This design was run with a modified .lib file in place of the original IHP SG13G2 PDK's. Gate delays, capacitances and power were changed (see the excerpt below), so these are not the results of the original IHP SG13G2. The PDK's .lef, .gds and wire RC files are unchanged.

### src/rtl/ice51_uart_loader_pkg.sv
// ice51_uart_pkg: shared state encodings and bit-timing default for the ice51 UART receive path
package ice51_uart_pkg;
  localparam int CLKS_PER_BIT_DEF = 104;
  localparam logic [1:0] RX_IDLE  = 2'd0;
  localparam logic [1:0] RX_START = 2'd1;
  localparam logic [1:0] RX_DATA  = 2'd2;
  localparam logic [1:0] RX_STOP  = 2'd3;
  localparam logic [1:0] LD_LOAD  = 2'd0;
  localparam logic [1:0] LD_CSUM  = 2'd1;
  localparam logic [1:0] LD_RUN   = 2'd2;
endpackage

### src/rtl/ice51_uart_loader_if.sv
// ice51_uart_loader_if: program-memory write port and CPU serial byte port of the loader
interface ice51_uart_loader_if #(parameter int ADDR_W = 10);
  logic              o_mem_we;
  logic [ADDR_W-1:0] o_mem_addr;
  logic [7:0]        o_mem_wdata;
  logic              o_cpu_run;
  logic              o_rx_valid;
  logic [7:0]        o_rx_data;
  logic              o_frame_err;
  logic              o_load_err;
  modport master (output o_mem_we, o_mem_addr, o_mem_wdata, o_cpu_run, o_rx_valid, o_rx_data, o_frame_err, o_load_err);
  modport slave  (input  o_mem_we, o_mem_addr, o_mem_wdata, o_cpu_run, o_rx_valid, o_rx_data, o_frame_err, o_load_err);
endinterface

### src/rtl/ice51_uart_loader_rx.sv
// ice51_uart_rx: 2-flop synchroniser plus 8N1 LSB-first deserialiser with glitch and framing checks
module ice51_uart_rx
  import ice51_uart_pkg::*;
#(
  parameter int CLKS_PER_BIT = CLKS_PER_BIT_DEF
) (
  input  logic       i_clk,
  input  logic       i_rst,
  input  logic       i_rx,
  output logic       o_byte_valid,
  output logic [7:0] o_byte,
  output logic       o_frame_err
);
  localparam int TW = $clog2(CLKS_PER_BIT + 1);
  localparam logic [TW-1:0] HALF = TW'(CLKS_PER_BIT / 2 - 1);
  localparam logic [TW-1:0] FULL = TW'(CLKS_PER_BIT - 1);
  logic [1:0]    sync_q;
  logic [1:0]    state_q, state_d;
  logic [TW-1:0] tmr_q, tmr_d;
  logic [2:0]    bit_q, bit_d;
  logic [7:0]    shr_q, shr_d;
  logic          valid_q, valid_d, ferr_q, ferr_d;
  logic          rx;
  assign rx = sync_q[1];
  // Next-state: start-bit midpoint found in START, then every full bit period thereafter
  always_comb begin
    state_d = state_q;
    tmr_d   = tmr_q + 1'b1;
    bit_d   = bit_q;
    shr_d   = shr_q;
    valid_d = 1'b0;
    ferr_d  = 1'b0;
    case (state_q)
      RX_IDLE: begin
        tmr_d   = '0;
        state_d = rx ? RX_IDLE : RX_START;
      end
      RX_START: if (tmr_q == HALF) begin
        tmr_d   = '0;
        bit_d   = '0;
        state_d = rx ? RX_IDLE : RX_DATA;
      end
      RX_DATA: if (tmr_q == FULL) begin
        tmr_d   = '0;
        shr_d   = {rx, shr_q[7:1]};
        bit_d   = bit_q + 1'b1;
        state_d = (bit_q == 3'd7) ? RX_STOP : RX_DATA;
      end
      default: if (tmr_q == FULL) begin
        state_d = RX_IDLE;
        valid_d = rx;
        ferr_d  = !rx;
      end
    endcase
  end
  // State registers; synchroniser resets to the idle-high line level
  always_ff @(posedge i_clk or posedge i_rst) begin
    if (i_rst) begin
      sync_q  <= 2'b11;
      state_q <= RX_IDLE;
      tmr_q   <= '0;
      bit_q   <= '0;
      shr_q   <= '0;
      valid_q <= 1'b0;
      ferr_q  <= 1'b0;
    end else begin
      sync_q  <= {sync_q[0], i_rx};
      state_q <= state_d;
      tmr_q   <= tmr_d;
      bit_q   <= bit_d;
      shr_q   <= shr_d;
      valid_q <= valid_d;
      ferr_q  <= ferr_d;
    end
  end
  assign o_byte_valid = valid_q;
  assign o_byte       = shr_q;
  assign o_frame_err  = ferr_q;
endmodule

### src/rtl/ice51_uart_loader.sv
// ice51_uart_loader: boot loader writing MEM_SIZE UART bytes to program memory, then forwarding bytes to the CPU; ICE51_LOADER_CSUM_EN adds a trailing checksum byte
module ice51_uart_loader
  import ice51_uart_pkg::*;
#(
  parameter int CLKS_PER_BIT = CLKS_PER_BIT_DEF,
  parameter int MEM_SIZE     = 1024,
  parameter int ADDR_W       = 10
) (
  input  logic i_clk,
  input  logic i_rst,
  input  logic i_uart_rx,
  ice51_uart_loader_if.master bus
);
  localparam logic [ADDR_W-1:0] LAST = ADDR_W'(MEM_SIZE - 1);
`ifdef ICE51_LOADER_CSUM_EN
  localparam logic [1:0] LD_DONE = LD_CSUM;
`else
  localparam logic [1:0] LD_DONE = LD_RUN;
`endif
  logic              bv, ferr;
  logic [7:0]        rx_byte;
  logic [1:0]        st_q, st_d;
  logic [ADDR_W-1:0] cnt_q, cnt_d, addr_q, addr_d;
  logic [7:0]        wdata_q, wdata_d, rxd_q, rxd_d;
  logic              we_q, we_d, rxv_q, rxv_d, run_q, ferr_q;
`ifdef ICE51_LOADER_CSUM_EN
  logic [7:0]        sum_q, sum_d;
  logic              lerr_q, lerr_d;
`endif
  ice51_uart_rx #(.CLKS_PER_BIT(CLKS_PER_BIT)) u_rx (
    .i_clk        (i_clk),
    .i_rst        (i_rst),
    .i_rx         (i_uart_rx),
    .o_byte_valid (bv),
    .o_byte       (rx_byte),
    .o_frame_err  (ferr)
  );
  // Loader next-state: memory writes during LOAD, optional checksum verdict, CPU forwarding in RUN
  always_comb begin
    st_d    = st_q;
    cnt_d   = cnt_q;
    addr_d  = addr_q;
    wdata_d = wdata_q;
    we_d    = 1'b0;
    rxv_d   = 1'b0;
    rxd_d   = rxd_q;
`ifdef ICE51_LOADER_CSUM_EN
    sum_d   = sum_q;
    lerr_d  = lerr_q;
`endif
    if (bv) begin
      case (st_q)
        LD_LOAD: begin
          we_d    = 1'b1;
          addr_d  = cnt_q;
          wdata_d = rx_byte;
          cnt_d   = cnt_q + 1'b1;
          st_d    = (cnt_q == LAST) ? LD_DONE : LD_LOAD;
`ifdef ICE51_LOADER_CSUM_EN
          sum_d   = sum_q + rx_byte;
`endif
        end
`ifdef ICE51_LOADER_CSUM_EN
        LD_CSUM: begin
          st_d   = (8'(sum_q + rx_byte) == 8'h00) ? LD_RUN : LD_LOAD;
          lerr_d = lerr_q | (8'(sum_q + rx_byte) != 8'h00);
          cnt_d  = '0;
          sum_d  = '0;
        end
`endif
        LD_RUN: begin
          rxv_d = 1'b1;
          rxd_d = rx_byte;
        end
        default: st_d = LD_LOAD;
      endcase
    end
  end
  // Loader registers; cpu_run follows the RUN state one clock later
  always_ff @(posedge i_clk or posedge i_rst) begin
    if (i_rst) begin
      st_q    <= LD_LOAD;
      cnt_q   <= '0;
      addr_q  <= '0;
      wdata_q <= '0;
      we_q    <= 1'b0;
      rxv_q   <= 1'b0;
      rxd_q   <= '0;
      run_q   <= 1'b0;
      ferr_q  <= 1'b0;
`ifdef ICE51_LOADER_CSUM_EN
      sum_q   <= '0;
      lerr_q  <= 1'b0;
`endif
    end else begin
      st_q    <= st_d;
      cnt_q   <= cnt_d;
      addr_q  <= addr_d;
      wdata_q <= wdata_d;
      we_q    <= we_d;
      rxv_q   <= rxv_d;
      rxd_q   <= rxd_d;
      run_q   <= (st_q == LD_RUN);
      ferr_q  <= ferr;
`ifdef ICE51_LOADER_CSUM_EN
      sum_q   <= sum_d;
      lerr_q  <= lerr_d;
`endif
    end
  end
  assign bus.o_mem_we    = we_q;
  assign bus.o_mem_addr  = addr_q;
  assign bus.o_mem_wdata = wdata_q;
  assign bus.o_cpu_run   = run_q;
  assign bus.o_rx_valid  = rxv_q;
  assign bus.o_rx_data   = rxd_q;
  assign bus.o_frame_err = ferr_q;
`ifdef ICE51_LOADER_CSUM_EN
  assign bus.o_load_err  = lerr_q;
`else
  assign bus.o_load_err  = 1'b0;
`endif
endmodule

### src/flat_wrapper.sv
// flat-port wrapper written by rule: the top's interface ports become plain ports
module ice51_uart_loader_flat import ice51_uart_pkg::*;
#(
  parameter int CLKS_PER_BIT = CLKS_PER_BIT_DEF,
  parameter int MEM_SIZE     = 1024,
  parameter int ADDR_W       = 10
)
  (i_clk, i_rst, i_uart_rx, bus_o_mem_we, bus_o_mem_addr, bus_o_mem_wdata, bus_o_cpu_run, bus_o_rx_valid, bus_o_rx_data, bus_o_frame_err, bus_o_load_err);
  ice51_uart_loader_if #(.ADDR_W(ADDR_W)) bus_i ();
  input  logic i_clk;
  input  logic i_rst;
  input  logic i_uart_rx;
  output wire logic [$bits(bus_i.o_mem_we)-1:0] bus_o_mem_we;
  output wire logic [$bits(bus_i.o_mem_addr)-1:0] bus_o_mem_addr;
  output wire logic [$bits(bus_i.o_mem_wdata)-1:0] bus_o_mem_wdata;
  output wire logic [$bits(bus_i.o_cpu_run)-1:0] bus_o_cpu_run;
  output wire logic [$bits(bus_i.o_rx_valid)-1:0] bus_o_rx_valid;
  output wire logic [$bits(bus_i.o_rx_data)-1:0] bus_o_rx_data;
  output wire logic [$bits(bus_i.o_frame_err)-1:0] bus_o_frame_err;
  output wire logic [$bits(bus_i.o_load_err)-1:0] bus_o_load_err;
  assign bus_o_mem_we = bus_i.o_mem_we;
  assign bus_o_mem_addr = bus_i.o_mem_addr;
  assign bus_o_mem_wdata = bus_i.o_mem_wdata;
  assign bus_o_cpu_run = bus_i.o_cpu_run;
  assign bus_o_rx_valid = bus_i.o_rx_valid;
  assign bus_o_rx_data = bus_i.o_rx_data;
  assign bus_o_frame_err = bus_i.o_frame_err;
  assign bus_o_load_err = bus_i.o_load_err;
  ice51_uart_loader #(.CLKS_PER_BIT(CLKS_PER_BIT), .MEM_SIZE(MEM_SIZE), .ADDR_W(ADDR_W)) u_core (.i_clk(i_clk), .i_rst(i_rst), .i_uart_rx(i_uart_rx), .bus(bus_i));
endmodule
### config.mk
export PLATFORM = ihp-sg13g2
export DESIGN_NAME = ice51_uart_loader_flat
export DESIGN_NICKNAME = d
export VERILOG_FILES = /design/src/rtl/ice51_uart_loader_pkg.sv /design/src/rtl/ice51_uart_loader_if.sv /design/src/rtl/ice51_uart_loader_rx.sv /design/src/rtl/ice51_uart_loader.sv /design/src/flat_wrapper.sv
export SDC_FILE = /design/constraint.sdc
export NUM_CORES = 1
export LEC_CHECK = 0
export BUFFER_PORTS_ARGS = -buffer_cell sg13g2_buf_1
export CORE_AREA = 20 20 110 135
export DETAILED_ROUTE_END_ITERATION = 12
export DIE_AREA = 0 0 130 155
export LIB_FILES = /design/modified/sg13g2_stdcell_typ_1p20V_25C.lib
export PLACE_DENSITY = 0.79
export SLEW_MARGIN = 20
export SYNTH_ARGS = -nofsm -noshare
export SYNTH_HDL_FRONTEND = slang
export SYNTH_SLANG_ARGS = --single-unit
export TNS_END_PERCENT = 100
### constraint.sdc
create_clock -name i_clk -period 2.3 [get_ports i_clk]
set_input_delay 0.46 -clock i_clk [delete_from_list [all_inputs] [get_ports i_clk]]
set_output_delay 0.46 -clock i_clk [all_outputs]
set_load 0.02 [all_outputs]
### ihp-sg13g2_excerpts/config.mk
# Excerpt of ihp-sg13g2/config.mk
# A value set with ?= is a default, which the design's own settings replace.
export DONT_USE_CELLS += \
sg13g2_lgcp_1 \
sg13g2_sighold \
sg13g2_slgcp_1 \
sg13g2_dfrbp_2
export MIN_ROUTING_LAYER    ?= Metal2
export MAX_ROUTING_LAYER    ?= Metal5
### ihp-sg13g2_excerpts/tech.lef
# Excerpt of ihp-sg13g2/lef/sg13g2_tech.lef
LAYER Metal2
  TYPE ROUTING ;
  DIRECTION VERTICAL ;
  PITCH 0.48 ;
  WIDTH 0.20 ;
END Metal2
LAYER Metal3
  TYPE ROUTING ;
  DIRECTION HORIZONTAL ;
  PITCH 0.42 ;
  WIDTH 0.20 ;
END Metal3
LAYER Metal4
  TYPE ROUTING ;
  DIRECTION VERTICAL ;
  PITCH 0.48 ;
  WIDTH 0.20 ;
END Metal4
LAYER Metal5
  TYPE ROUTING ;
  DIRECTION HORIZONTAL ;
  PITCH 0.42 ;
  WIDTH 0.20 ;
END Metal5
# Excerpt of ihp-sg13g2/lef/sg13g2_stdcell.lef
SITE CoreSite
  CLASS CORE ;
  SIZE 0.48 BY 3.78 ;
END CoreSite
### ihp-sg13g2_excerpts/setRC.tcl
# Excerpt of ihp-sg13g2/setRC.tcl
# Resistance in kohm and capacitance in pF, per um of wire. Final timing uses extracted values instead.
set_layer_rc -layer Metal2 -resistance 2.53519E-03 -capacitance 1.69121E-04
set_layer_rc -layer Metal3 -resistance 1.54329E-03 -capacitance 1.82832E-04
set_layer_rc -layer Metal4 -resistance 6.31424E-04 -capacitance 1.66454E-04
set_layer_rc -layer Metal5 -resistance 6.84051E-04 -capacitance 8.57431E-05
set_wire_rc -signal -resistance 2.07259E-03 -capacitance 1.73072E-04
set_wire_rc -clock -resistance 2.48603E-03 -capacitance 1.44812E-04
### ihp-sg13g2_excerpts/modified/cells.lib
/* modified .lib: these are not the original PDK's values */
/* Excerpt of the modified library that the flow read. It holds, for a selection of cell families,
   the type with the most total area after synthesis (run 1). It also covers part of the worst setup
   path after layout (run 1). Delay tables are given for some arcs of that path, cut to the rows and
   columns near its slews and loads. Where several tables fit an arc's edges, the slowest sets its
   delay; tables that set no delay on this path are left out. The other tables are samples, cut to
   their first index points. Other cells, attributes and tables are omitted. */
/* /design/modified/sg13g2_stdcell_typ_1p20V_25C.lib (modified) */
library (sg13g2_stdcell_typ_1p20V_25C) {
  delay_model : table_lookup;
  capacitive_load_unit (1,pf);
  leakage_power_unit : "1pW";
  time_unit : "1ns";
  voltage_unit : "1V";
  nom_voltage : 1.2;
  power_lut_template (POWER_7x7ds1) {
    variable_1 : input_transition_time;
    variable_2 : total_output_net_capacitance;
  }
  lu_table_template (TIMING_DELAY_7x7ds1) {
    variable_1 : input_net_transition;
    variable_2 : total_output_net_capacitance;
  }
  power_lut_template (passive_POWER_7x1ds1) {
    variable_1 : input_transition_time;
  }
  cell (sg13g2_a21oi_1) {
    area : 9.072;
    cell_leakage_power : 104.174;
    pin (Y) {
      direction : "output";
      function : "!((A1*A2)+B1)";
      timing () {
        related_pin : "A1";
        timing_sense : negative_unate;
        timing_type : combinational;
        cell_rise (TIMING_DELAY_7x7ds1) {
          index_1 ("0.0186, 0.0966");
          index_2 ("0.001, 0.0234, 0.039");
          values ( \
            "0.0469102, 0.178703, 0.268736", \
            "0.0726478, 0.211162, 0.301619" \
          );
        }
      }
    }
    pin (A1) {
      direction : "input";
      capacitance : 0.00328517;
    }
    pin (A2) {
      direction : "input";
      capacitance : 0.00332394;
    }
    pin (B1) {
      direction : "input";
      capacitance : 0.00313734;
    }
  }
  cell (sg13g2_and3_1) {
    area : 12.7008;
    cell_leakage_power : 109.996;
    pin (X) {
      direction : "output";
      function : "(A*B*C)";
      timing () {
        related_pin : "A";
        timing_sense : positive_unate;
        timing_type : combinational;
        cell_rise (TIMING_DELAY_7x7ds1) {
          index_1 ("0.0186, 0.0966, 0.174");
          index_2 ("0.001, 0.0234");
          values ( \
            "0.0943954, 0.173783", \
            "0.127785, 0.207709", \
            "0.152091, 0.233627" \
          );
        }
      }
    }
    pin (A) {
      direction : "input";
      capacitance : 0.00266251;
    }
    pin (B) {
      direction : "input";
      capacitance : 0.00264013;
    }
    pin (C) {
      direction : "input";
      capacitance : 0.0026486;
    }
  }
  cell (sg13g2_buf_2) {
    area : 9.072;
    pin (X) {
      direction : "output";
      function : "A";
      timing () {
        related_pin : "A";
        timing_sense : positive_unate;
        timing_type : combinational;
        cell_rise (TIMING_DELAY_7x7ds1) {
          index_1 ("0.174, 0.3294");
          index_2 ("0.001, 0.0468, 0.078");
          values ( \
            "0.201323, 0.325634, 0.400504", \
            "0.261274, 0.392816, 0.466467" \
          );
        }
      }
    }
    pin (A) {
      direction : "input";
      capacitance : 0.00214779;
    }
  }
  cell (sg13g2_buf_8) {
    area : 23.5872;
    cell_leakage_power : 893.57;
    pin (X) {
      direction : "output";
      function : "A";
    }
    pin (A) {
      direction : "input";
      capacitance : 0.00702394;
    }
  }
  cell (sg13g2_dfrbpq_1) {
    area : 48.9888;
    cell_leakage_power : 612.619;
    pin (Q) {
      direction : "output";
      function : "IQ";
      timing () {
        related_pin : "CLK";
        timing_sense : non_unate;
        timing_type : rising_edge;
        cell_rise (TIMING_DELAY_7x7ds1) {
          index_1 ("0.0186, 0.0966");
          index_2 ("0.001, 0.0234, 0.039, 0.0648");
          values ( \
            "0.267294, 0.378861, 0.452931, 0.575829", \
            "0.33154, 0.44409, 0.518359, 0.640645" \
          );
        }
      }
    }
    pin (CLK) {
      direction : "input";
      capacitance : 0.00307434;
      internal_power () {
        rise_power (passive_POWER_7x1ds1) {
          index_1 ("0.0186, 0.0966, 0.174");
          values ( \
            "0.0121515, 0.0117266, 0.0117556" \
          );
        }
      }
    }
    pin (D) {
      direction : "input";
      capacitance : 0.00157578;
    }
    pin (RESET_B) {
      direction : "input";
      capacitance : 0.00564619;
    }
    ff (IQ,IQN) {
      clear : "RESET_B'";
      clocked_on : "CLK";
      next_state : "D";
    }
  }
  cell (sg13g2_inv_1) {
    area : 5.4432;
    cell_leakage_power : 88.2045;
    pin (Y) {
      direction : "output";
      function : "!(A)";
      timing () {
        related_pin : "A";
        timing_sense : negative_unate;
        timing_type : combinational;
        cell_rise (TIMING_DELAY_7x7ds1) {
          index_1 ("0.0186, 0.0966");
          index_2 ("0.001, 0.0234, 0.039");
          values ( \
            "0.0228268, 0.0942356, 0.142232", \
            "0.0442151, 0.141391, 0.1913" \
          );
        }
      }
    }
    pin (A) {
      direction : "input";
      capacitance : 0.00235131;
    }
  }
  cell (sg13g2_mux2_1) {
    area : 18.144;
    cell_leakage_power : 182.291;
    pin (X) {
      direction : "output";
      function : "(!S*A0)+(S*A1)";
      timing () {
        related_pin : "S";
        timing_sense : negative_unate;
        timing_type : combinational;
        when : "(A0 * !A1)";
        cell_fall (TIMING_DELAY_7x7ds1) {
          index_1 ("0.0966, 0.174, 0.3294");
          index_2 ("0.001, 0.0234");
          values ( \
            "0.261428, 0.361755", \
            "0.293764, 0.393913", \
            "0.340149, 0.44044" \
          );
        }
      }
      internal_power () {
        related_pin : "S";
        rise_power (POWER_7x7ds1) {
          index_1 ("0.0186, 0.0966, 0.174");
          index_2 ("0.001, 0.0234");
          values ( \
            "0.0084414, 0.00879535", \
            "0.00835645, 0.00869246", \
            "0.00832743, 0.0085976" \
          );
        }
      }
    }
    pin (A0) {
      direction : "input";
      capacitance : 0.00247469;
    }
    pin (A1) {
      direction : "input";
      capacitance : 0.0025673;
    }
    pin (S) {
      direction : "input";
      capacitance : 0.00449478;
    }
  }
  cell (sg13g2_nand4_1) {
    area : 10.8864;
    cell_leakage_power : 97.9818;
    pin (Y) {
      direction : "output";
      function : "!(A*B*C*D)";
      timing () {
        related_pin : "D";
        timing_sense : negative_unate;
        timing_type : combinational;
        cell_fall (TIMING_DELAY_7x7ds1) {
          index_1 ("0.174, 0.3294");
          index_2 ("0.001, 0.0234");
          values ( \
            "0.19228, 0.476423", \
            "0.231785, 0.538103" \
          );
        }
      }
    }
    pin (A) {
      direction : "input";
      capacitance : 0.00321555;
    }
    pin (B) {
      direction : "input";
      capacitance : 0.00337158;
    }
    pin (C) {
      direction : "input";
      capacitance : 0.00339256;
    }
    pin (D) {
      direction : "input";
      capacitance : 0.00335926;
    }
  }
  cell (sg13g2_nor2_1) {
    area : 7.2576;
    cell_leakage_power : 67.168;
    pin (Y) {
      direction : "output";
      function : "!(A+B)";
    }
    pin (A) {
      direction : "input";
      capacitance : 0.00264539;
    }
    pin (B) {
      direction : "input";
      capacitance : 0.00253958;
    }
  }
  cell (sg13g2_nor4_2) {
    area : 21.7728;
    pin (Y) {
      direction : "output";
      function : "!(A+B+C+D)";
      timing () {
        related_pin : "D";
        timing_sense : negative_unate;
        timing_type : combinational;
        cell_rise (TIMING_DELAY_7x7ds1) {
          index_1 ("0.3294, 0.6408");
          index_2 ("0.001, 0.0468");
          values ( \
            "0.186349, 0.648562", \
            "0.239185, 0.796738" \
          );
        }
      }
    }
    pin (A) {
      direction : "input";
      capacitance : 0.00501023;
    }
    pin (B) {
      direction : "input";
      capacitance : 0.00497393;
    }
    pin (C) {
      direction : "input";
      capacitance : 0.00493469;
    }
    pin (D) {
      direction : "input";
      capacitance : 0.00481455;
    }
  }
  cell (sg13g2_o21ai_1) {
    area : 9.072;
    cell_leakage_power : 127.906;
    pin (Y) {
      direction : "output";
      function : "!((A1+A2)*B1)";
      timing () {
        related_pin : "A1";
        timing_sense : negative_unate;
        timing_type : combinational;
        cell_rise (TIMING_DELAY_7x7ds1) {
          index_1 ("0.0186, 0.0966, 0.174");
          index_2 ("0.001, 0.0234, 0.039");
          values ( \
            "0.113631, 0.380166, 0.562673", \
            "0.162092, 0.435254, 0.618242", \
            "0.193603, 0.4824, 0.666058" \
          );
        }
      }
    }
    pin (A1) {
      direction : "input";
      capacitance : 0.00323669;
    }
    pin (A2) {
      direction : "input";
      capacitance : 0.00320698;
    }
    pin (B1) {
      direction : "input";
      capacitance : 0.00308124;
    }
  }
  cell (sg13g2_or3_1) {
    area : 12.7008;
    cell_leakage_power : 156.061;
    pin (X) {
      direction : "output";
      function : "(A+B+C)";
      timing () {
        related_pin : "A";
        timing_sense : positive_unate;
        timing_type : combinational;
        cell_rise (TIMING_DELAY_7x7ds1) {
          index_1 ("0.0186, 0.0966");
          index_2 ("0.001, 0.0234");
          values ( \
            "0.0768221, 0.157314", \
            "0.125476, 0.206438" \
          );
        }
      }
    }
    pin (A) {
      direction : "input";
      capacitance : 0.00241263;
    }
    pin (B) {
      direction : "input";
      capacitance : 0.0023507;
    }
    pin (C) {
      direction : "input";
      capacitance : 0.00223486;
    }
  }
  cell (sg13g2_tielo) {
    area : 7.2576;
    cell_leakage_power : 41.6506;
    pin (L_LO) {
      direction : "output";
      function : "0";
    }
  }
  cell (sg13g2_xnor2_1) {
    area : 14.5152;
    cell_leakage_power : 177.238;
    pin (Y) {
      direction : "output";
      function : "!(A^B)";
      timing () {
        related_pin : "A";
        timing_sense : non_unate;
        timing_type : combinational;
        cell_rise (TIMING_DELAY_7x7ds1) {
          index_1 ("0.0186, 0.0966, 0.174");
          index_2 ("0.001, 0.0234");
          values ( \
            "0.0543961, 0.186415", \
            "0.0819378, 0.218583", \
            "0.0990472, 0.246367" \
          );
        }
      }
      internal_power () {
        related_pin : "B";
        rise_power (POWER_7x7ds1) {
          index_1 ("0.0186, 0.0966");
          index_2 ("0.001, 0.0234, 0.039");
          values ( \
            "0.00843194, 0.0083969, 0.0082056", \
            "0.00807452, 0.00824163, 0.00820102" \
          );
        }
      }
    }
    pin (A) {
      direction : "input";
      capacitance : 0.004385;
    }
    pin (B) {
      direction : "input";
      capacitance : 0.00396888;
    }
  }
}
(results with the modified .lib)
=== After elaboration in Yosys (flattened, before gate mapping) ===
Cells that the tools add are included.

* Add/subtract/negate cells: 3
* Equality and inequality tests: 9
* Mux-type cells: 23
* Bitwise operators: 1
* Reduce and logical (&&, ||, !) cells: 12

{| class="wikitable"
|+ Operators with widths
! cell !! number
|-
| case mux 7 bit (3 select lines) || 1
|-
| two-way mux 7 bit || 2
|-
| adder 10 x 1 -> 10 bit (second input constant) || 1
|-
| == test 10 bit (second input constant) || 1
|-
| two-way mux 1 bit || 10
|-
| two-way mux 2 bit || 5
|-
| AND reduction 2 bit || 4
|-
| adder 7 x 1 -> 7 bit (second input constant) || 1
|-
| == test 7 x 6 -> 1 bit (second input constant) || 1
|-
| == test 7 bit (second input constant) || 1
|-
| two-way mux 3 bit || 2
|-
| case mux 2 bit (3 select lines) || 1
|-
| case mux 3 bit (2 select lines) || 1
|-
| AND reduction 3 bit || 2
|-
| == test 2 bit (second input constant) || 2
|-
| zero test 2 bit || 2
|-
| inequality test 2 bit (second input constant) || 2
|-
| case mux 2 bit (2 select lines) || 1
|-
| adder 3 x 1 -> 3 bit (second input constant) || 1
|-
| == test 3 bit (second input constant) || 1
|-
| nonzero test 3 bit || 1
|-
| OR reduction 3 bit || 1
|-
| == test 2 x 1 -> 1 bit (second input constant) || 1
|-
| nonzero test 2 bit || 1
|-
| other kinds (2) || 2
|}

* Register bits after elaboration: 66
* Input port bits: 3
* Output and inout bits: 31
* Word-level logic and storage cells: 64

=== Logic depth before layout (Yosys ltp) ===
Gate-level depths: netlist (run 1).

* Depth in word-level cells: 4
* Depth in mapped cells: 6
* Depth with buffers taken out: 4

=== By module ===
Synthesis (run 1) repeated with hierarchy kept, for this count alone.

* Cell total of the unflattened synthesis: 204
* Area, all modules: 4889.8 µm²

{| class="wikitable"
|+ Modules (own cells, without submodules)
! module !! times used !! cells an instance !! area an instance (µm²) !! sequential area each (µm²)
|-
| ice51_uart_loader || 1 || 102 || 2859.5 || 2008.5
|-
| ice51_uart_rx || 1 || 102 || 2030.3 || 1175.7
|}

=== Least setup slack after synthesis (run 1) ===
OpenSTA, ideal clock, no wires.

* Kind: flip-flop to flip-flop
* Start point: register u_core.u_rx.tmr_q[0]
* End point: register u_core.u_rx.shr_q[6], in the netlist u_core.u_rx.o_byte[6]
* Library setup time: 219 ps
* Arrival time: 1427 ps
* Required time: 2081 ps
* Slack: 654 ps
* Stages on the path, launching flop included: 6
* Path buffers: 2
* Clock period less this slack: 1646 ps
* Cell sequence: dfrbpq_1 buf_8 nand4_1 nor4_2 buf_8 mux2_1

* Longest elaborated chain between the ends: 2

{| class="wikitable"
|+ RTL lines
! element !! line !! RTL
|-
| start, declared || ice51_uart_loader_rx.sv:19 || <nowiki>logic [TW-1:0] tmr_q, tmr_d;</nowiki>
|-
| start signal, assigned || ice51_uart_loader_rx.sv:69 || <nowiki>tmr_q <= tmr_d;</nowiki>
|-
| == test 7 bit || ice51_uart_loader_rx.sv:43 || <nowiki>RX_DATA: if (tmr_q == FULL) begin</nowiki>
|-
| AND reduction 2 bit (no line) || n/a ||
|-
| end signal, assigned || ice51_uart_loader_rx.sv:71 || <nowiki>shr_q <= shr_d;</nowiki>
|-
| end, declared || ice51_uart_loader_rx.sv:21 || <nowiki>logic [7:0] shr_q, shr_d;</nowiki>
|}

No other way between the ends.
A chain may end at the register's enable or synchronous reset.

=== Worst setup path in the final report (run 1) ===
* Start point: register u_core.u_rx.state_q[1]
* End point: register u_core.u_rx.shr_q[0], in the netlist u_core.u_rx.o_byte[0]

* Longest elaborated chain between the ends: 2

{| class="wikitable"
|+ RTL lines
! element !! line !! RTL
|-
| start, declared || ice51_uart_loader_rx.sv:18 || <nowiki>logic [1:0] state_q, state_d;</nowiki>
|-
| start signal, assigned || ice51_uart_loader_rx.sv:68 || <nowiki>state_q <= state_d;</nowiki>
|-
| == test 2 bit || ice51_uart_loader_rx.sv:33 || <nowiki>case (state_q)</nowiki>
|-
| AND reduction 2 bit (no line) || n/a ||
|}

No other way between the ends.

=== The excerpt's cells in the synthesized netlist (run 1) ===
{| class="wikitable"
|+ Cells by type
! cell type !! number !! area (µm²)
|-
| dfrbpq_1 || 65 || 3184.3
|-
| mux2_1 || 37 || 671.3
|-
| xnor2_1 || 13 || 188.7
|-
| buf_8 || 4 || 94.3
|-
| nand4_1 || 8 || 87.1
|-
| nor2_1 || 11 || 79.8
|-
| inv_1 || 12 || 65.3
|-
| o21ai_1 || 6 || 54.4
|-
| a21oi_1 || 3 || 27.2
|-
| and3_1 || 2 || 25.4
|-
| or3_1 || 2 || 25.4
|-
| nor4_2 || 1 || 21.8
|-
| buf_2 || 1 || 9.1
|-
| tielo || 1 || 7.3
|-
| types not in the excerpt (14) || 37 || 348.4
|-
| total || 203 || 4889.8
|}

=== Slew, load and delay along the final worst setup path (run 1) ===
With extracted wires. A load is pins plus wire; the timer also models wire resistance, so a delay can differ from the table's value at that load.

* Kind: flip-flop to flip-flop
* Launch clock arrival: 0.5571 ns

{| class="wikitable"
|+ Arcs
! cell type !! arc !! edge in and out !! input wire delay (ns) !! slew at the input (ns) !! fanout !! output load (pF) !! arc delay (ns) !! output arrival (ns)
|-
| dfrbpq_1 || CLK->Q || rise->rise || 0.0000 || 0.0632 || 8 || 0.0334 || 0.4635 || 1.0207
|-
| nand4_1 || D->Y || rise->fall || 0.0002 || 0.2406 || 4 || 0.0176 || 0.4273 || 1.4482
|-
| nor4_2 || D->Y || fall->rise || 0.0002 || 0.3579 || 3 || 0.0111 || 0.2950 || 1.7434
|-
| buf_2 || A->X || rise->rise || 0.0001 || 0.2714 || 8 || 0.0421 || 0.3541 || 2.0975
|-
| mux2_1 || S->X || rise->fall || 0.0003 || 0.1686 || 1 || 0.0036 || 0.3030 || 2.4008
|}

* Arrival time: 2.4008 ns
* Required time: 2.6538 ns
* Slack: 0.2530 ns

(results with the modified .lib)
==> qor.csv, run 1 <==
stage,metric,value,unit
floorplanning,chipHeight,155,um
global_route,grt_pass1_wl,10.9,mm
timing,final.min_clock_period,2.05,ns
min_path,worst_hold_path_depth,2,
cts,cts_hold_repair.buffers,0,
placement,globalplace.congestion,0.515,
timing,clock_skew,0.00567,ns
timing,hold_viol,0,
timing,grt_setup_unrepaired,no,
global_route,grt_antenna_before_repair,0,
synth,synthCells,203,
finish,layout.cells.non_filler,277,
setup_path,timing.critical_path.slowest_cell_delay,0.46,ns
placement,dp_hpwl,5.03,mm
setup_path,crit_required,2.65,ns
setup_path,reg2reg_slack,0.25,ns
detailed_routing,drt-total-wl,6.67,mm
finish,final_design_area_no_fill,5750,sq um
placement,detailed_place.area,5140,sq um
run,cap_violations,0,
cts,h-tree-depth,4,
setup_path,number_of_cells_on_the_worst_reg_to_reg_path,4,
finish,antenna_cells,0,
floorplanning,dieArea,20200,sq um
detailed_routing,remaining_drc_errors,0,
global_route,grt.total_usage,0.0499,
setup_path,cp_cell_sequence,nand4_1 > nor4_2 > buf_2 > mux2_1,
min_path,min_delay_worst_endpoint,u_core.u_rx.sync_q[0],
setup_path,slowest_stage,sg13g2_dfrbpq_1,
detailed_routing,wirelength_metal2,3.93,mm
setup_path,critical_path.n_buffers_inverters,1,
placement,dp_cell_count,245,
global_route,gr_overflow_total,0,
floorplanning,die-width,130,um
cts,root_buffer,sg13g2_buf_4,
synth,post_synth_num_cell_types,28,
setup_path,critPathTopFamily,simple AND/OR/NAND/NOR gates,
cts,clock_tree_from_tritoncts,built,
detailed_routing,wl_metal3,2.67,mm
floorplanning,fp-row-count,29,
finish,most_common_library_cell_in_the_layout_ignoring_fill_and_taps,sg13g2_dfrbpq_1,
detailed_routing,metal4RoutedLength,73,um
setup_path,cp_endpoint_kind,register,
timing,min_period_over_period,0.890,
synth,synth_warnings,1,
setup_path,launching_point_of_the_worst_reg2reg_path,u_core.u_rx.state_q[1],
detailed_routing,drt-pass1-iter-count,4,
placement,numPortBuffers,32,
finish,nets,267,
detailed_routing,route.detailed.vias_per_inst,5.83,
timing,slew_headroom,0.835,
outcome,status,"complete, but fails checks",
timing,slew_violations,0,
min_path,worst_hold_path_type,in -> reg,
cts,cts-buffers-inserted,17,
timing,setup_tns,0,ns
setup_path,crit_type,reg -> reg,
finish,area.growth.synth_to_final,17.6,%
outcome,violations,fanout limit,
timing,number_of_max_fanout_violations_in_the_final_report,1,
synth,flip_flop_cell_with_the_highest_count_after_synthesis,sg13g2_dfrbpq_1,
synth,synth.avg_cell_area,24.1,sq um
finish,most_used_cells_in_the_layout_excluding_fill_and_tap_cells,"sg13g2_dfrbpq_1 (65), sg13g2_buf_1 (45), sg13g2_mux2_1 (37)",
synth,synthesis.area,4890,sq um
finish,drive_above_1_share,0.152,
setup_path,worstReg2RegEnd,u_core.u_rx.o_byte[0],
min_path,worstHoldStart,i_uart_rx,
setup_path,startpoint_type,register,
cts,clock_latency,0.56,ns
floorplanning,placeableCoreArea,9840,sq um
synth,synthesized_nets,206,
timing,max_slew.worst_pin.slew,0.414,ns
synth,synth_seq_cells,65,
floorplanning,num_tap_cells,0,
synth,yosysSeqAreaShare,0.651,
global_route,grt_start_max_net_pins,17,
floorplanning,starting_utilization_of_the_core_area,0.497,
detailed_routing,via_count,1616,
detailed_routing,postRouteAntennaNets,0,
power_and_ir_drop,power.density_cell_area,501,nW/um^2
global_route,first_global_vias,1702,
floorplanning,io_pins,34,
cts,cts.clk_slew.worst_paths,0.06,ns
detailed_routing,wl_per_cell,24.1,um
power_and_ir_drop,static-leakage-power,245,nW
detailed_routing,drt_first_iter_violations,69,
timing,fmaxAchievable,0.489,GHz
setup_path,critical_path.max_fanout,8,
cts,clkSinkCount,65,
setup_path,critical_path_arrival,2.40,ns
power_and_ir_drop,vdd_drop_max,2.88,mV
timing,final-setup-viol-count,0,
cts,clock_tree.buffer_depth,2,
[metrics by stage]
stage | hold WS [ns] | total power, W | setup WS (ns) | util
6_report | 0.0583 | 0.00288 | 0.253 | 0.584
5_1_grt | 0.0143 | 0.00298 | 0.0734 | 0.584
4_1_cts | 0.0444 | 0.00290 | 0.212 | 0.584
3_5_place_dp | 0.327 | 0.00200 | 0.225 | 0.522
3_3_place_gp | 0.327 | 0.00200 | 0.335 | 0.522
2_1_floorplan | 0.321 | 0.00199 | 0.654 | -
[layer usage]
metal / GRT usage / vias to the layer above / part of all wire
Metal1: - / 879 / -
Metal2: 0.137 / 719 / 0.59
Metal3: 0.0718 / 18 / 0.40
Metal4: 0 / 0 / 0.011
Metal5: 0 / - / 0
[layout make-up]
class	count	area (sq um)
clock buffer	32	610
timing repair buffer	50	372
multi-input combinational	116	1500
tie	1	7.26
fill	469	4090
inverter	13	74.4
sequential	65	3180
[synthesized netlist by cell type (3+ instances only)]
cell,n,share of area
sg13g2_dfrbpq_1,65,0.65
sg13g2_mux2_1,37,0.14
sg13g2_xnor2_1,13,0.039
sg13g2_inv_1,12,0.013
sg13g2_nor2_1,11,0.016
sg13g2_nand2_1,9,0.013
sg13g2_nand4_1,8,0.018
sg13g2_nor3_1,6,0.011
sg13g2_o21ai_1,6,0.011
sg13g2_buf_8,4,0.019
sg13g2_nand2b_1,4,0.0074
sg13g2_nor4_1,4,0.0089
sg13g2_a21oi_1,3,0.0056
sg13g2_buf_1,3,0.0045
[logic make-up after synthesis]
family                 count (synthesis)  share of synthesized area
multiplexers                          37                      0.137
AO/OA/AOI/OAI                          9                     0.0167
flip-flops                            65                      0.651
XOR/XNOR                              15                     0.0445
other                                  1                    0.00148
buffers and inverters                 21                     0.0404
AND/OR/NAND/NOR                       55                      0.108
[flip-flops by register name, summed over array words and instances (netlist names)]
signal and flops:
u_core.u_rx.bit_q 3, u_core.bus.o_mem_addr 10, u_core.u_rx.o_byte 8, u_core.u_rx.state_q 2
u_core.u_rx.o_byte_valid 1, u_core.u_rx.tmr_q 7, u_core.u_rx.o_frame_err 1, u_core.bus.o_rx_data 8
u_core.cnt_q 10, u_core.bus.o_rx_valid 1, u_core.bus.o_mem_wdata 8, u_core.u_rx.sync_q 2
u_core.st_q 1, u_core.bus.o_frame_err 1, u_core.bus.o_mem_we 1, u_core.bus.o_cpu_run 1
[where the power goes]
| group | internal (W) | switching, W |
|---|---|---|
| Clock | 0.000589 | 0.000316 |
| Sequential | 0.00177 | 0.0000600 |
| Combinational | 0.0000652 | 0.0000760 |
| Total | 0.00243 | 0.000452 |
[how the worst max path moves through the flow]
stage	startpoint	to	slack, ns	cells past startpoint
floorplan	u_core.u_rx.tmr_q[0]	u_core.u_rx.o_byte[6]	0.65	5
global placement	u_core.u_rx.state_q[1]	u_core.u_rx.o_byte[6]	0.34	4
detailed placement	u_core.u_rx.tmr_q[0]	u_core.u_rx.o_byte[0]	0.23	4
CTS	u_core.u_rx.tmr_q[0]	u_core.u_rx.o_byte[0]	0.21	4
global route	u_core.u_rx.state_q[1]	u_core.u_rx.o_byte[2]	0.07	4
finish	u_core.u_rx.state_q[1]	u_core.u_rx.o_byte[0]	0.25	4
[repair_timing]
| item | 4_1_cts | 5_1_grt |
|---|---|---|
| gates resized for setup | 0 | 1 |
| endpoints found under the setup margin | 0 | 7 |
| setup buffers | 0 | 0 |
(Power assumes the default switching activity.)
==> inputs of run 2 (changes only) <==
--- a/config.mk
+++ b/config.mk
@@ -5,6 +5,7 @@
 export SDC_FILE = /design/constraint.sdc
 export NUM_CORES = 1
 export LEC_CHECK = 0
+export ABC_AREA = 1
 export BUFFER_PORTS_ARGS = -buffer_cell sg13g2_buf_1
 export CORE_AREA = 20 20 110 135
 export DETAILED_ROUTE_END_ITERATION = 12
(results with the modified .lib)
==> run 2 against run 1 <==
Compared with the run above: maximum frequency up 6.4%; setup slack better by 0.12 ns; power down 2.0%; via count up 20%; global-route usage up 0.57 points; the run still ends with fanout limit unresolved.
==> qor.csv, run 2 <==
stage,metric,value,unit
finish,area.growth.synth_to_final,18.5,%
timing,fmaxAchievable,0.520,GHz
timing,slew_violations,0,
cts,root_buffer,sg13g2_buf_4,
floorplanning,chipHeight,155,um
finish,fillers,472,
outcome,status,"complete, but fails checks",
detailed_routing,route.detailed.vias_per_inst,5.61,
detailed_routing,drt-total-wl,7.48,mm
synth,synth_most_common_cell,sg13g2_dfrbpq_1,
floorplanning,io_pins,34,
timing,clock_skew,0.00468,ns
timing,setup_tns,0,ns
cts,cts-buffers-inserted,17,
timing,slew_headroom,0.837,
power_and_ir_drop,power.density_cell_area,486,nW/um^2
finish,nets,335,
detailed_routing,postRouteAntennaNets,0,
cts,cts_hold_repair.buffers,0,
finish,utilization,0.590,
setup_path,worstReg2RegEnd,u_core.u_rx.o_byte[3],
floorplanning,placeableCoreArea,9840,sq um
setup_path,slowest_stage,sg13g2_nand3_1,
synth,synthesis.area,4900,sq um
cts,clock_tree.buffer_depth,2,
finish,final_design_area_no_fill,5810,sq um
setup_path,critical_path.n_buffers_inverters,1,
min_path,min_delay_worst_endpoint,u_core.u_rx.sync_q[0],
synth,synthDominantAreaCellType,sg13g2_dfrbpq_1,
power_and_ir_drop,static-leakage-power,243,nW
detailed_routing,topmost_layer_with_routed_signal_wires,Metal4,
cts,post_cts_resize_count,0,
floorplanning,fp-row-count,29,
min_path,worst_hold_path_depth,2,
synth,synth_warnings,1,
outcome,violations,fanout limit,
detailed_routing,wl_per_cell,21.7,um
setup_path,critical_path_arrival,2.28,ns
cts,h-tree-depth,4,
setup_path,crit_type,reg -> reg,
setup_path,critical_path.max_fanout,8,
cts,clock_tree_from_tritoncts,built,
setup_path,number_of_cells_on_the_worst_reg_to_reg_path,6,
synth,post_synth_num_cell_types,26,
timing,final-setup-viol-count,0,
finish,most_used_cells_in_the_layout_excluding_fill_and_tap_cells,"sg13g2_dfrbpq_1 (65), sg13g2_nor2_1 (52), sg13g2_buf_1 (52)",
synth,netlist_top_cells_area,"sg13g2_dfrbpq_1 (65%), sg13g2_a21oi_1 (8.0%), sg13g2_nor2_1 (7.7%)",
cts,cts.clk_slew.worst_paths,0.06,ns
floorplanning,starting_utilization_of_the_core_area,0.498,
detailed_routing,wl_metal3,2.90,mm
placement,dp_hpwl,5.41,mm
power_and_ir_drop,vdd_drop_max,3.38,mV
floorplanning,dieArea,20200,sq um
placement,detailed_place.area,5200,sq um
setup_path,launching_point_of_the_worst_reg2reg_path,u_core.u_rx.tmr_q[0],
cts,clock_latency,0.57,ns
setup_path,cp_endpoint_kind,register,
floorplanning,die-width,130,um
synth,synthesized_nets,269,
detailed_routing,via_count,1935,
finish,most_common_library_cell_in_the_layout_ignoring_fill_and_taps,sg13g2_dfrbpq_1,
synth,synth_seq_cells,65,
synth,synth.avg_cell_area,18.4,sq um
setup_path,timing.critical_path.slowest_cell_delay,0.39,ns
floorplanning,num_tap_cells,0,
synth,synthTopCellsByCount,"sg13g2_dfrbpq_1 (65), sg13g2_nor2_1 (52), sg13g2_a21oi_1 (43)",
synth,yosysTopAreaCellShare,0.650,
placement,numPortBuffers,32,
finish,drive_above_1_share,0.130,
synth,yosysSeqAreaShare,0.650,
run,cap_violations,0,
detailed_routing,metal4RoutedLength,63,um
setup_path,reg2reg_slack,0.38,ns
timing,number_of_max_fanout_violations_in_the_final_report,1,
setup_path,crit_required,2.66,ns
detailed_routing,drt_first_iter_violations,83,
setup_path,timing.critical_path.depth,6,
detailed_routing,drt-pass1-iter-count,4,
timing,grt_setup_unrepaired,no,
setup_path,critPathTopFamily,simple AND/OR/NAND/NOR gates,
detailed_routing,remaining_drc_errors,0,
placement,globalplace.congestion,0.528,
global_route,grt_pass1_wl,12.3,mm
setup_path,cp_cell_sequence,nand2_2 > nor3_2 > nand3_1 > buf_1 > nor2_1 > a21oi_1,
min_path,worstHoldStart,i_uart_rx,
global_route,gr_overflow_total,0,
setup_path,startpoint_type,register,
global_route,grt.total_usage,0.0556,
timing,max_slew.worst_pin.slew,0.409,ns
min_path,worst_hold_path_type,in -> reg,
finish,antenna_cells,0,
timing,hold_viol,0,
global_route,grt_start_max_net_pins,17,
power_and_ir_drop,total_power,0.00282,W
timing,min_period_over_period,0.836,
synth,flip_flop_cell_with_the_highest_count_after_synthesis,sg13g2_dfrbpq_1,
cts,clkSinkCount,65,
detailed_routing,wirelength_metal2,4.52,mm
global_route,grt_antenna_before_repair,0,
cts,post_cts.repair.setup_buffers,0,
global_route,first_global_vias,1964,
timing,final.min_clock_period,1.92,ns
synth,synthCells,266,
==> run 2: cell types whose count changed in the layout (fill, tap and decap cells not counted), moves of 4 or more <==
| cell | delta |
|---|---|
| sg13g2_xnor2_1 | -4 |
| sg13g2_nand2b_1 | -4 |
| sg13g2_a21oi_1 | +40 |
| sg13g2_nor2_2 | +5 |
| sg13g2_nor2_1 | +41 |
| sg13g2_buf_1 | +7 |
| sg13g2_o21ai_1 | -6 |
| sg13g2_nand3_1 | +4 |
| sg13g2_nand4_1 | -8 |
| sg13g2_mux2_1 | -35 |
| sg13g2_inv_1 | +29 |
==> run 2: how the worst max path moves through the flow <==
| stage | start | to | slack [ns] |
|---|---|---|---|
| 2_1_floorplan | i_rst | u_core.bus.o_cpu_run | 0.70 |
| 3_3_place_gp | u_core.u_rx.tmr_q[0] | u_core.u_rx.o_byte[4] | 0.50 |
| 3_5_place_dp | u_core.u_rx.tmr_q[0] | u_core.u_rx.o_byte[3] | 0.41 |
| 4_1_cts | u_core.u_rx.tmr_q[0] | u_core.u_rx.o_byte[3] | 0.39 |
| 5_1_grt | u_core.u_rx.tmr_q[0] | u_core.u_rx.o_byte[3] | 0.21 |
| 6_report | u_core.u_rx.tmr_q[0] | u_core.u_rx.o_byte[3] | 0.38 |
==> run 2: area by class of cell <==
class,instances,area (sq um),share of cell area
inverters,42,232,0.0400
clock buffers,32,610,0.105
flip-flops and latches,65,3180,0.548
multi-input cells,150,1370,0.236
repair buffers,55,405,0.0696
tie cells,1,7.26,0.00125
==> run 2: cell families after synthesis <==
| kind of cell | after synthesis | synth area share |
|---|---|---|
| flip-flops | 65 | 0.650 |
| buffers and inverters | 50 | 0.0689 |
| AND/OR/NAND/NOR | 93 | 0.158 |
| AO/OA/AOI/OAI | 45 | 0.0848 |
| multiplexers | 2 | 0.00740 |
| XOR/XNOR | 10 | 0.0296 |
| other | 1 | 0.00148 |
==> run 2: stage by stage <==
| step | instances | setup WS (ns) | hold slack, ns |
|---|---|---|---|
| after detailed placement | 313 | 0.410 | 0.324 |
| final | 345 | 0.377 | 0.0490 |
| after floorplan | 266 | 0.699 | 0.321 |
| after global placement | 313 | 0.502 | 0.323 |
| after global routing | 345 | 0.214 | 0.00916 |
| after CTS | 345 | 0.386 | 0.0348 |
==> run 2: report_power, final <==
group	internal, W	switching (W)
combinational	0.0000393	0.0000777
clock	0.000590	0.000327
sequential	0.00176	0.0000323
total	0.00239	0.000437
==> run 2: per-layer routing <==
metal,track usage,vias up
Metal1,-,1041
Metal3,0.0737,25
Metal4,0,0
Metal2,0.161,869
Metal5,0,-
